`src/rtl/shared_mem_arbiter.sv`:
```
// Round-robin arbiter giving two MIPS cores exclusive, timed access to one
// shared memory port; each grant holds the port for ACCESS_CYCLES cycles.
module shared_mem_arbiter #(
  parameter int AW            = 32,
  parameter int DW            = 32,
  parameter int ACCESS_CYCLES = 2
) (
  input  logic          clk,
  input  logic          reset,
  input  logic          req1,
  input  logic          we1,
  input  logic [AW-1:0] a1,
  input  logic [DW-1:0] wd1,
  output logic [DW-1:0] rd1,
  output logic          ack1,
  output logic          stall1,
  input  logic          req2,
  input  logic          we2,
  input  logic [AW-1:0] a2,
  input  logic [DW-1:0] wd2,
  output logic [DW-1:0] rd2,
  output logic          ack2,
  output logic          stall2,
  output logic          mem_we,
  output logic [AW-1:0] mem_a,
  output logic [DW-1:0] mem_wd,
  input  logic [DW-1:0] mem_rd,
  output logic [1:0]    o_dbg_state
);

  // Handshake: reqN is a level held with weN/aN/wdN stable until ackN; ackN is
  // a one-cycle pulse in the IDLE cycle after the grant; stallN = reqN && !ackN.
  typedef enum logic [1:0] {
    IDLE  = 2'd0,
    BUSY1 = 2'd1,
    BUSY2 = 2'd2
  } state_t;

  localparam logic [3:0] CNT_LOAD = 4'(ACCESS_CYCLES - 1);

  state_t        r_state;
  state_t        w_next_state;
  logic [3:0]    r_cnt;
  logic          r_last2;
  logic          r_we;
  logic [AW-1:0] r_a;
  logic [DW-1:0] r_wd;
  logic [DW-1:0] r_rd1;
  logic [DW-1:0] r_rd2;
  logic          r_ack1;
  logic          r_ack2;
  logic          w_elig1;
  logic          w_elig2;
  logic          w_busy;
  logic          w_done;
  logic          w_grant1;
  logic          w_grant2;

  // A core being acked this cycle is not eligible, so it cannot be re-granted.
  assign w_elig1 = req1 && !r_ack1;
  assign w_elig2 = req2 && !r_ack2;
  assign w_busy  = (r_state != IDLE);
  assign w_done  = w_busy && (r_cnt == 4'd0);

  always_comb begin
    w_next_state = r_state;
    w_grant1     = 1'b0;
    w_grant2     = 1'b0;
    case (r_state)
      IDLE: begin
        if (w_elig1 && w_elig2) begin
          w_grant1 = r_last2;
          w_grant2 = !r_last2;
        end else begin
          w_grant1 = w_elig1;
          w_grant2 = w_elig2;
        end
        if (w_grant1)      w_next_state = BUSY1;
        else if (w_grant2) w_next_state = BUSY2;
      end
      BUSY1, BUSY2: begin
        if (r_cnt == 4'd0) w_next_state = IDLE;
      end
      default: w_next_state = IDLE;
    endcase
  end

  always_ff @(posedge clk) begin
    if (reset) begin
      r_state <= IDLE;
      r_cnt   <= 4'd0;
      r_last2 <= 1'b1;
      r_we    <= 1'b0;
      r_a     <= '0;
      r_wd    <= '0;
      r_rd1   <= '0;
      r_rd2   <= '0;
      r_ack1  <= 1'b0;
      r_ack2  <= 1'b0;
    end else begin
      r_state <= w_next_state;
      r_ack1  <= 1'b0;
      r_ack2  <= 1'b0;
      // The captured copy drives the port for the whole grant.
      if (w_grant1) begin
        r_we  <= we1;
        r_a   <= a1;
        r_wd  <= wd1;
        r_cnt <= CNT_LOAD;
      end else if (w_grant2) begin
        r_we  <= we2;
        r_a   <= a2;
        r_wd  <= wd2;
        r_cnt <= CNT_LOAD;
      end else if (w_busy && (r_cnt != 4'd0)) begin
        r_cnt <= r_cnt - 4'd1;
      end
      if (w_done) begin
        if (r_state == BUSY1) begin
          r_ack1  <= 1'b1;
          r_last2 <= 1'b0;
          if (!r_we) r_rd1 <= mem_rd;
        end else begin
          r_ack2  <= 1'b1;
          r_last2 <= 1'b1;
          if (!r_we) r_rd2 <= mem_rd;
        end
      end
    end
  end

  assign mem_we      = w_busy && r_we;
  assign mem_a       = w_busy ? r_a  : '0;
  assign mem_wd      = w_busy ? r_wd : '0;
  assign rd1         = r_rd1;
  assign rd2         = r_rd2;
  assign ack1        = r_ack1;
  assign ack2        = r_ack2;
  assign stall1      = w_elig1;
  assign stall2      = w_elig2;
  assign o_dbg_state = r_state;

endmodule

```
`config.mk`:
```
export PLATFORM = ihp-sg13g2
export DESIGN_NAME = shared_mem_arbiter
export DESIGN_NICKNAME = d
export VERILOG_FILES = /design/src/rtl/shared_mem_arbiter.sv
export SDC_FILE = /design/constraint.sdc
export NUM_CORES = 1
export LEC_CHECK = 0
export BUFFER_PORTS_ARGS = -buffer_cell sg13g2_buf_2
export CELL_PAD_IN_SITES_DETAIL_PLACEMENT = 2
export CELL_PAD_IN_SITES_GLOBAL_PLACEMENT = 2
export CORE_MARGIN = 20
export CORE_UTILIZATION = 35
export CTS_BUF_LIST = sg13g2_buf_8 sg13g2_buf_16
export DETAILED_ROUTE_END_ITERATION = 16
export GPL_TIMING_DRIVEN = 0
export PLACE_DENSITY = 0.9
export RECOVER_POWER = 50
export SLEW_MARGIN = 20
export SYNTH_ARGS = -nofsm -noshare
export SYNTH_HDL_FRONTEND = slang
export SYNTH_SLANG_ARGS = --single-unit
```
`constraint.sdc`:
```
create_clock -name clk -period 3.19 [get_ports clk]
set_clock_uncertainty 0.2 [all_clocks]
set_input_delay 0.1595 -clock clk [delete_from_list [all_inputs] [get_ports clk]]
set_output_delay 0.1595 -clock clk [all_outputs]
set_load 0.01 [all_outputs]
```
# == Word-level counts from Yosys, hierarchy flattened ==
# Cells that the tools add are included.
# word_totals
ff_bits,138
in_bits,166
output_inout_bits,135
wordCells,63
# op_classes
add_sub_neg,1
eq_ne,4
n_mux,23
bitwise_logic,3
reduce_logical,21
# ops
cell,count
two-way mux 32 bit,6
two-way mux 1 bit,13
logical AND 1 bit,6
two-way mux 2 bit,3
AND reduction 3 bit,2
logical NOT 4 bit,1
one-hot mux 2 bit (2 select lines),1
nonzero test 2 bit,2
nonzero test 4 bit,1
OR reduction 2 bit,2
subtractor 4 x 1 -> 4 bit (second input constant),1
logical NOT 1 bit,3
inequality test 3 x 1 -> 1 bit (second input constant),1
NOT 1 bit,3
nonzero test 3 bit,1
OR reduction 3 bit,1
equality test 2 x 1 -> 1 bit (second input constant),1
equality test 2 bit (second input constant),1
logical NOT 2 bit,1
inequality test 2 bit (second input constant),1
AND reduction 2 bit,1

# == Logic depth before layout (Yosys ltp) ==
# Gate-level depths: netlist (run 1).
# logic_depth
depth_word,8
depth_mapped,8

# == Least setup slack after synthesis (run 1) ==
# OpenSTA, ideal clock, no wires.
# synth_timing
kind,reg2reg
start,register r_cnt[0]
end,"register r_rd2[10], in the netlist rd2[10]"
arrival_time_ns,1.002
required_ns,2.862
setup_slack_ns,1.860
path_stages_with_launch,8
path_buffers,3
path_cell_list,dfrbpq_1 -> buf_16 -> or4_1 -> buf_4 -> nor3_2 -> buf_8 -> nand2_2 -> a21oi_2
# synth_between
elab_chain_len,3
# synth_rtl
element,line_no,text
start: declaration,43,logic [3:0] r_cnt;
start signal: assignment,116,r_cnt <= r_cnt - 4'd1;
logical NOT 4 bit,63,assign w_done = w_busy && (r_cnt == 4'd0);
logical AND 1 bit,63,
AND reduction 3 bit (no line),-,
end signal: assignment,126,if (!r_we) r_rd2 <= mem_rd;
end: declaration,49,logic [DW-1:0] r_rd2;
# Every way passes these cells.
# A chain may end at the register's enable or synchronous reset.

# == Final worst setup path (run 1) ==
# layout_timing
start,"register r_state[0], in the netlist o_dbg_state[0]"
end,output port mem_wd[2]
# layout_between
elab_chain_len,2
# layout_rtl
element,line_no,text
start: declaration,41,state_t r_state;
start signal: assignment,101,r_state <= w_next_state;
nonzero test 2 bit,62,assign w_busy = (r_state != IDLE);
two-way mux 32 bit,134,assign mem_wd = w_busy ? r_wd : '0;
end: declaration,26,"output logic [DW-1:0] mem_wd,"
# Every way passes these cells.

==> reports/metrics.yaml, run 1 <==
ctsHoldBuffers: 163
cp-start-kind: "register"
yosys.area_share.simple_pct: 40.10
critPathKind: "register to output port"
die_w_um: 245.1
synthTopCellsByCount: "nor2b_1 (195), dfrbpq_1 (138), nand4_1 (130)"
synth_compound_area_share_pct: 5.706
ant_nets: 0
post_cts_resized: 0
cts.clk_slew.worst_paths_ns: 0.03
wl_mm: 69.81
drt_iter0_drc: 835
die_area_mm2: 0.06007
synth_seq_cells: 138
nets: 1852
end_kind: "output port"
synth_area_leaders: "dfrbpq_1 (46%), nor2b_1 (12%), nand4_1 (9.6%)"
clk_path_buf_depth: 3
violations: "fanout limit"
syn2layout_area_growth_pct: 56.69
crit_fanout: 8
tns_ns: 0
root_buffer: "buf_8"
vias: 10590
crit_family: "buffers and inverters"
clock_latency_ns: 0.38
fmax_ghz: 0.3894
path_buf_inv: 8
synth_most_common_cell: "nor2b_1"
die_y_um: 245.1
synth_comb_area_leader: "simple AND/OR/NAND/NOR gates"
ys_seq_area_share_pct: 45.92
cts_made_buffers: 49
clock-sinks: 138
worstPathCellList: "buf_2, nor2_2, buf_2, buf_1, buf_2, buf_1, buf_1, buf_1, nor2b_1, buf_2"
routed_via_density: 6.252
setup_viol: 0
fin_crit_sh_pct: 80.50
coreArea_mm2: 0.04097
fillerInstances: 2574
final-hold-violation-count: 0
antenna_found_initial: 0
slew_viol_final: 0
synth_area_mm2: 0.01472
p_per_area_mw_per_mm2: 282.6
drv_fanout: 1
grt_max_degree: 17
tap_cells: 0
grt_pass1_vias: 11320
synth_xor_area_share_pct: 0.09860
htree_num_levels: 5
cts_tree: "done"
avgSynthCellArea_um2: 15.70
worstMarginPinSlew_ns: 0.6035
drive_gt1_share_pct: 22.02
grt.total_usage_pct: 15.08
rows: 53
min_path_type: "register to register"
gp_routability_congestion: 0.6100
wire_per_inst_um: 41.21
rsz0062_at_grt: "false"
grt-ovfl-total: 0
netlist.area_leader.share_pct: 45.92
postCtsSetupRepairBufs: 0
utilization_pct: 56.31
p_leak_nw: 1266
netlist.top_cell.by_area: "dfrbpq_1"
antenna-diode-count: 0
crit_arrival_ns: 2.21
reg2reg_from: "ack2"
dp_hpwl_mm: 42.19
start_util_pct: 35.94
ioPinCount: 301
synthCells: 938
grt_pass1_wl_mm: 100.3
critPathMaxStageDelay_ns: 0.27
status: "finished with violations"
muxShareOfSynthArea_pct: 0
crit_required_ns: 2.83
ir_drop_uv: 14820
yosys_warnings: 1
first_pass_iters: 5
min_from: "rd2[31]"
relSlewSlack_pct: 75.93
drc: 0
slowest_stage: "buf_1"
port_buffers: 299
post-route-min-period_ns: 2.568
synth.distinct_cells: 32
drv_cap: 0
ys.flop_type: "dfrbpq_1"
startpoint: "o_dbg_state[0]"
[logic make-up after synthesis]
family                 count (synthesis)
AO/OA/AOI/OAI                         73
flip-flops                           138
buffers and inverters                116
other                                  1
AND/OR/NAND/NOR                      609
XOR/XNOR                               1
[path summary, 6_finish.rpt]
path	end	slack, ns	depth (start not counted)
hold / removal	rd2[31]	0.09	2
setup reg to reg	r_wd[1]	0.69	11
hold reg to reg	rd2[31]	0.09	2
setup / recovery	mem_wd[2]	0.62	10
[stage by stage]
step	std cells	setup WS [ns]	area, µm²	hold slack [ns]	power, mW
global placement	1374	1.632	18430	0.08349	3.815
floorplan	1075	1.860	15720	0.05470	3.409
global route	1694	0.4800	23070	0.1090	6.721
finish	1694	0.6219	23070	0.09183	6.520
CTS	1692	0.7089	23350	0.09803	6.399
detailed placement	1470	1.137	19130	0.09089	3.950
[where the power goes]
part	switching, mW	internal (mW)	total (mW)
registers	0.100	2.64	2.74
logic	0.851	0.680	1.53
clock network	0.748	1.50	2.25
total	1.70	4.82	6.52
[sequential cells by signal, summed over array words and instances, names as in the netlist]
register / cells
r_cnt: 4
ack2: 1
rd1: 32
r_we: 1
ack1: 1
rd2: 32
r_wd: 32
o_dbg_state: 2
r_a: 32
r_last2: 1
[per-layer routing]
metal	track usage, %	wire length [µm]
Metal5	0	35
Metal4	0.7353	3199
Metal3	23.15	30720
Metal2	38.15	35850
[cell type report]
| type | count | area (µm²) | area share (%) |
|---|---|---|---|
| plain buffers | 109 | 1020 | 4.420 |
| clock buffers | 49 | 1504 | 6.520 |
| clock inverters | 10 | 54.43 | 0.2360 |
| inverters | 7 | 38.10 | 0.1652 |
| multi-input cells | 683 | 6731 | 29.18 |
| flip-flops and latches | 138 | 6760 | 29.31 |
| tie cells | 138 | 1002 | 4.342 |
| repair buffers | 560 | 5958 | 25.83 |
[cell usage in the layout, fill, tap and decap left out, drive strengths merged, types with 4 or more instances in the layout]
cell type | synthesis | layout
nand3b | 66 | 66
nor3 | 4 | 4
nand2 | 132 | 132
dfrbpq | 138 | 138
tiehi | 1 | 138
nand2b | 4 | 4
inv | 7 | 17
nor2b | 195 | 195
o21ai | 4 | 4
nand4 | 130 | 130
a21oi | 67 | 67
buf | 108 | 554
nor2 | 5 | 5
nand3 | 66 | 66
dlygate4sd3 | 0 | 163
[tightest hold or removal path, delay by kind of cell (launching register included)]
kind	cells	cell delay (ns)
simple gates	1	0.03
flops	1	0.17
compound gates	1	0.05
No activity file was read; power rests on OpenSTA's default activity.
==> run 2, diff against run 1 <==
--- a/config.mk
+++ b/config.mk
@@ -9,11 +9,11 @@
 export CELL_PAD_IN_SITES_DETAIL_PLACEMENT = 2
 export CELL_PAD_IN_SITES_GLOBAL_PLACEMENT = 2
 export CORE_MARGIN = 20
-export CORE_UTILIZATION = 35
+export CORE_UTILIZATION = 33
 export CTS_BUF_LIST = sg13g2_buf_8 sg13g2_buf_16
 export DETAILED_ROUTE_END_ITERATION = 16
 export GPL_TIMING_DRIVEN = 0
-export PLACE_DENSITY = 0.9
+export PLACE_DENSITY = 0.85
 export RECOVER_POWER = 50
 export SLEW_MARGIN = 20
 export SYNTH_ARGS = -nofsm -noshare
==> constraint.sdc (replaced) <==
create_clock -name clk -period 2.5 [get_ports clk]
set_clock_uncertainty 0.2 [all_clocks]
set_input_delay 0.125 -clock clk [delete_from_list [all_inputs] [get_ports clk]]
set_output_delay 0.125 -clock clk [all_outputs]
set_load 0.01 [all_outputs]
==> run 2 against run 1 <==
The flow still finishes with violations (fanout limit). Global-route usage shrank 1.5 points. Critical endpoint is now r_a[13]. Sequential share of layout area shrank 0.092 points. Cell count grew 0.30%. Die area grew 5.1%. Final area grew 0.31%. Combinational power grew 25%. Critical path depth grew 1.
==> reports/metrics.yaml, run 2 (same netlist as run 1, synthesis figures left out) <==
drt-metal2-wl_mm: 36.30  # was 35.85 mm
routed_via_density: 6.056  # was 6.252
p_per_area_mw_per_mm2: 356.5  # was 282.6 mW/mm²
status: "finished with violations"  # unchanged
final_common_cell: "buf_2"  # unchanged
crit_fanout: 8  # unchanged
regArea_mm2: 0.006760  # unchanged
antenna_found_initial: 0  # unchanged
post-route-min-period_ns: 2.374
p_leak_nw: 1439  # was 1266 nW
clock_latency_ns: 0.38  # about the same
grt.total_usage_pct: 13.54  # was 15.08%
grt_pass1_wl_mm: 94.10  # was 100.3 mm
ir_drop_uv: 12670  # was 14820 µV
drt_iter0_drc: 771  # was 835
fmax_ghz: 0.4212
min_to: "rd1[13]"  # was rd2[31]
ant_nets: 0  # unchanged
cts_made_buffers: 49  # unchanged
crit_required_ns: 2.55  # was 2.83 ns
violations: "fanout limit"  # unchanged
end_kind: "register"  # was output port
drc: 0  # unchanged
die_area_mm2: 0.06311  # was 0.06007 mm²
start_util_pct: 33.61  # was 35.94%
grt_pass1_vias: 11000  # was 11320
r2r-end: "r_a[13]"  # was r_wd[1]
antenna-diode-count: 0  # unchanged
reg2reg_from: "ack1"  # was ack2
wire_per_inst_um: 38.43  # was 41.21 µm
drv_cap: 0  # unchanged
rsz0062_at_grt: "false"  # unchanged
slew_viol_final: 0  # unchanged
cp-start-kind: "register"  # unchanged
die_w_um: 251.2  # was 245.1 µm
coreArea_mm2: 0.04381  # was 0.04097 mm²
fin_crit_sh_pct: 94.98
setup_viol: 0  # unchanged
clock-sinks: 138  # unchanged
hold_depth: 2  # unchanged
first_pass_iters: 5  # unchanged
metal4_length_mm: 2.469  # was 3.199 mm
clk_path_buf_depth: 3  # unchanged
layout_common_cells: "buf_2 (256), buf_1 (234), nor2b_1 (195), dlygate4sd3_1 (167)"  # was buf_2 (251), buf_1 (242), nor2b_1 (195), dlygate4sd3_1 (163)
dr_wl_metal3_mm: 26.49  # was 30.72 mm
grt-ovfl-total: 0  # unchanged
tap_cells: 0  # unchanged
worstRegToRegCells: 11  # unchanged
min_from: "rd1[13]"  # was rd2[31]
tns_ns: 0  # unchanged
cts.clk_slew.worst_paths_ns: 0.03  # about the same
holdWs_ns: 0.09771  # was 0.09183 ns
wl_mm: 65.29  # was 69.81 mm
crit_arrival_ns: 2.43  # was 2.21 ns
worstMarginPinSlew_ns: 0.4899  # was 0.6035 ns
dp_hpwl_mm: 41.96  # was 42.19 mm
rows: 55  # was 53
total_power_mw: 8.250  # was 6.520 mW
die_y_um: 251.2  # was 245.1 µm
min_path_type: "register to register"  # unchanged
fillerInstances: 2799  # was 2574
port_buffers: 299  # unchanged
ioPinCount: 301  # unchanged
root_buffer: "buf_8"  # unchanged
fin_area_mm2: 0.02314  # was 0.02307 mm²
multiInputGateArea_mm2: 0.006715  # was 0.006731 mm²
nets: 1857  # was 1852
rrSetupSlack_ns: 0.13  # was 0.69 ns
final-hold-violation-count: 0  # unchanged
gp_routability_congestion: 0.5923  # was 0.6100
drv_fanout: 1  # unchanged
htree_num_levels: 5  # unchanged
critPathKind: "register to register"  # was register to output port
cts_tree: "done"  # unchanged
relSlewSlack_pct: 80.46  # was 75.93%
drive_gt1_share_pct: 22.31  # was 22.02%
post_dp_cell_area_mm2: 0.01914  # was 0.01913 mm²
syn2layout_area_growth_pct: 57.19  # was 56.69%
vias: 10290  # was 10590
grt_max_degree: 17  # unchanged
-- run 2: cell types whose count changed in the layout (fill, tap and decap cells not counted) --
cell           delta
a21oi_2           -3
buf_4             +4
buf_8             +1
buf_2             +5
a21oi_1           +3
buf_1             -8
buf_16            -1
dlygate4sd3_1     +4
-- run 2: worst max path at each step --
stage                    from          to  slack [ns]  depth (start not counted)
5_1_grt                  ack2     r_wd[7]       0.004                         11
4_1_cts        o_dbg_state[1]  mem_wd[19]        0.03                         10
3_5_place_dp   o_dbg_state[0]  mem_wd[19]        0.44                         10
6_report                 ack1     r_a[13]        0.13                         11
3_3_place_gp   o_dbg_state[0]   mem_wd[4]        0.94                          7
2_1_floorplan        r_cnt[0]     rd2[10]        1.17                          7
-- run 2: final cells by class --
type | instances | share of cell area (%)
clock inverter | 10 | 0.2352
multi-input combinational | 683 | 29.02
inverter | 7 | 0.1647
clock buffer | 49 | 6.500
sequential | 138 | 29.21
buffer | 109 | 4.446
timing repair buffer | 565 | 26.09
tie | 138 | 4.328
-- run 2: layer usage --
layer / vias up / part of all wire (%) / global-route usage [%]
Metal5: - / 0.052 / 0
Metal1: 4729 / - / -
Metal4: 5 / 3.8 / 0.5766
Metal3: 355 / 41 / 19.41
Metal2: 5200 / 56 / 36.04
-- run 2: metrics by stage --
stage	std cells	util (%)	setup WS (ns)
after floorplan	1075	-	1.170
after global placement	1374	42.07	0.9399
after detailed placement	1472	43.69	0.4367
after CTS	1698	53.47	0.02918
after global routing	1699	52.82	0.003915
final	1699	52.82	0.1256
-- run 2: power by group --
part           switching (mW)  internal, mW
clock network           0.935          1.91
logic                    1.05         0.876
registers               0.109          3.37
-- run 2: critical path, stage by stage, from the launching register on --
cell	delay, ns
dfrbpq_1	0.19
nand2b_1	0.17
inv_1	0.10
o21ai_1	0.05
buf_1	0.11
buf_4	0.11
buf_1	0.25
buf_2	0.18
buf_1	0.19
nand4_1	0.24
nand3_1	0.09
dlygate4sd3_1	0.38
-- run 2: repair_timing --
action | in CTS | in global routing
hold buffers | 167 | 0
setup buffers | 0 | 1
gates resized for setup | 0 | 5
endpoints found under the hold margin | 129 | 0
endpoints found under the setup margin | 0 | 32
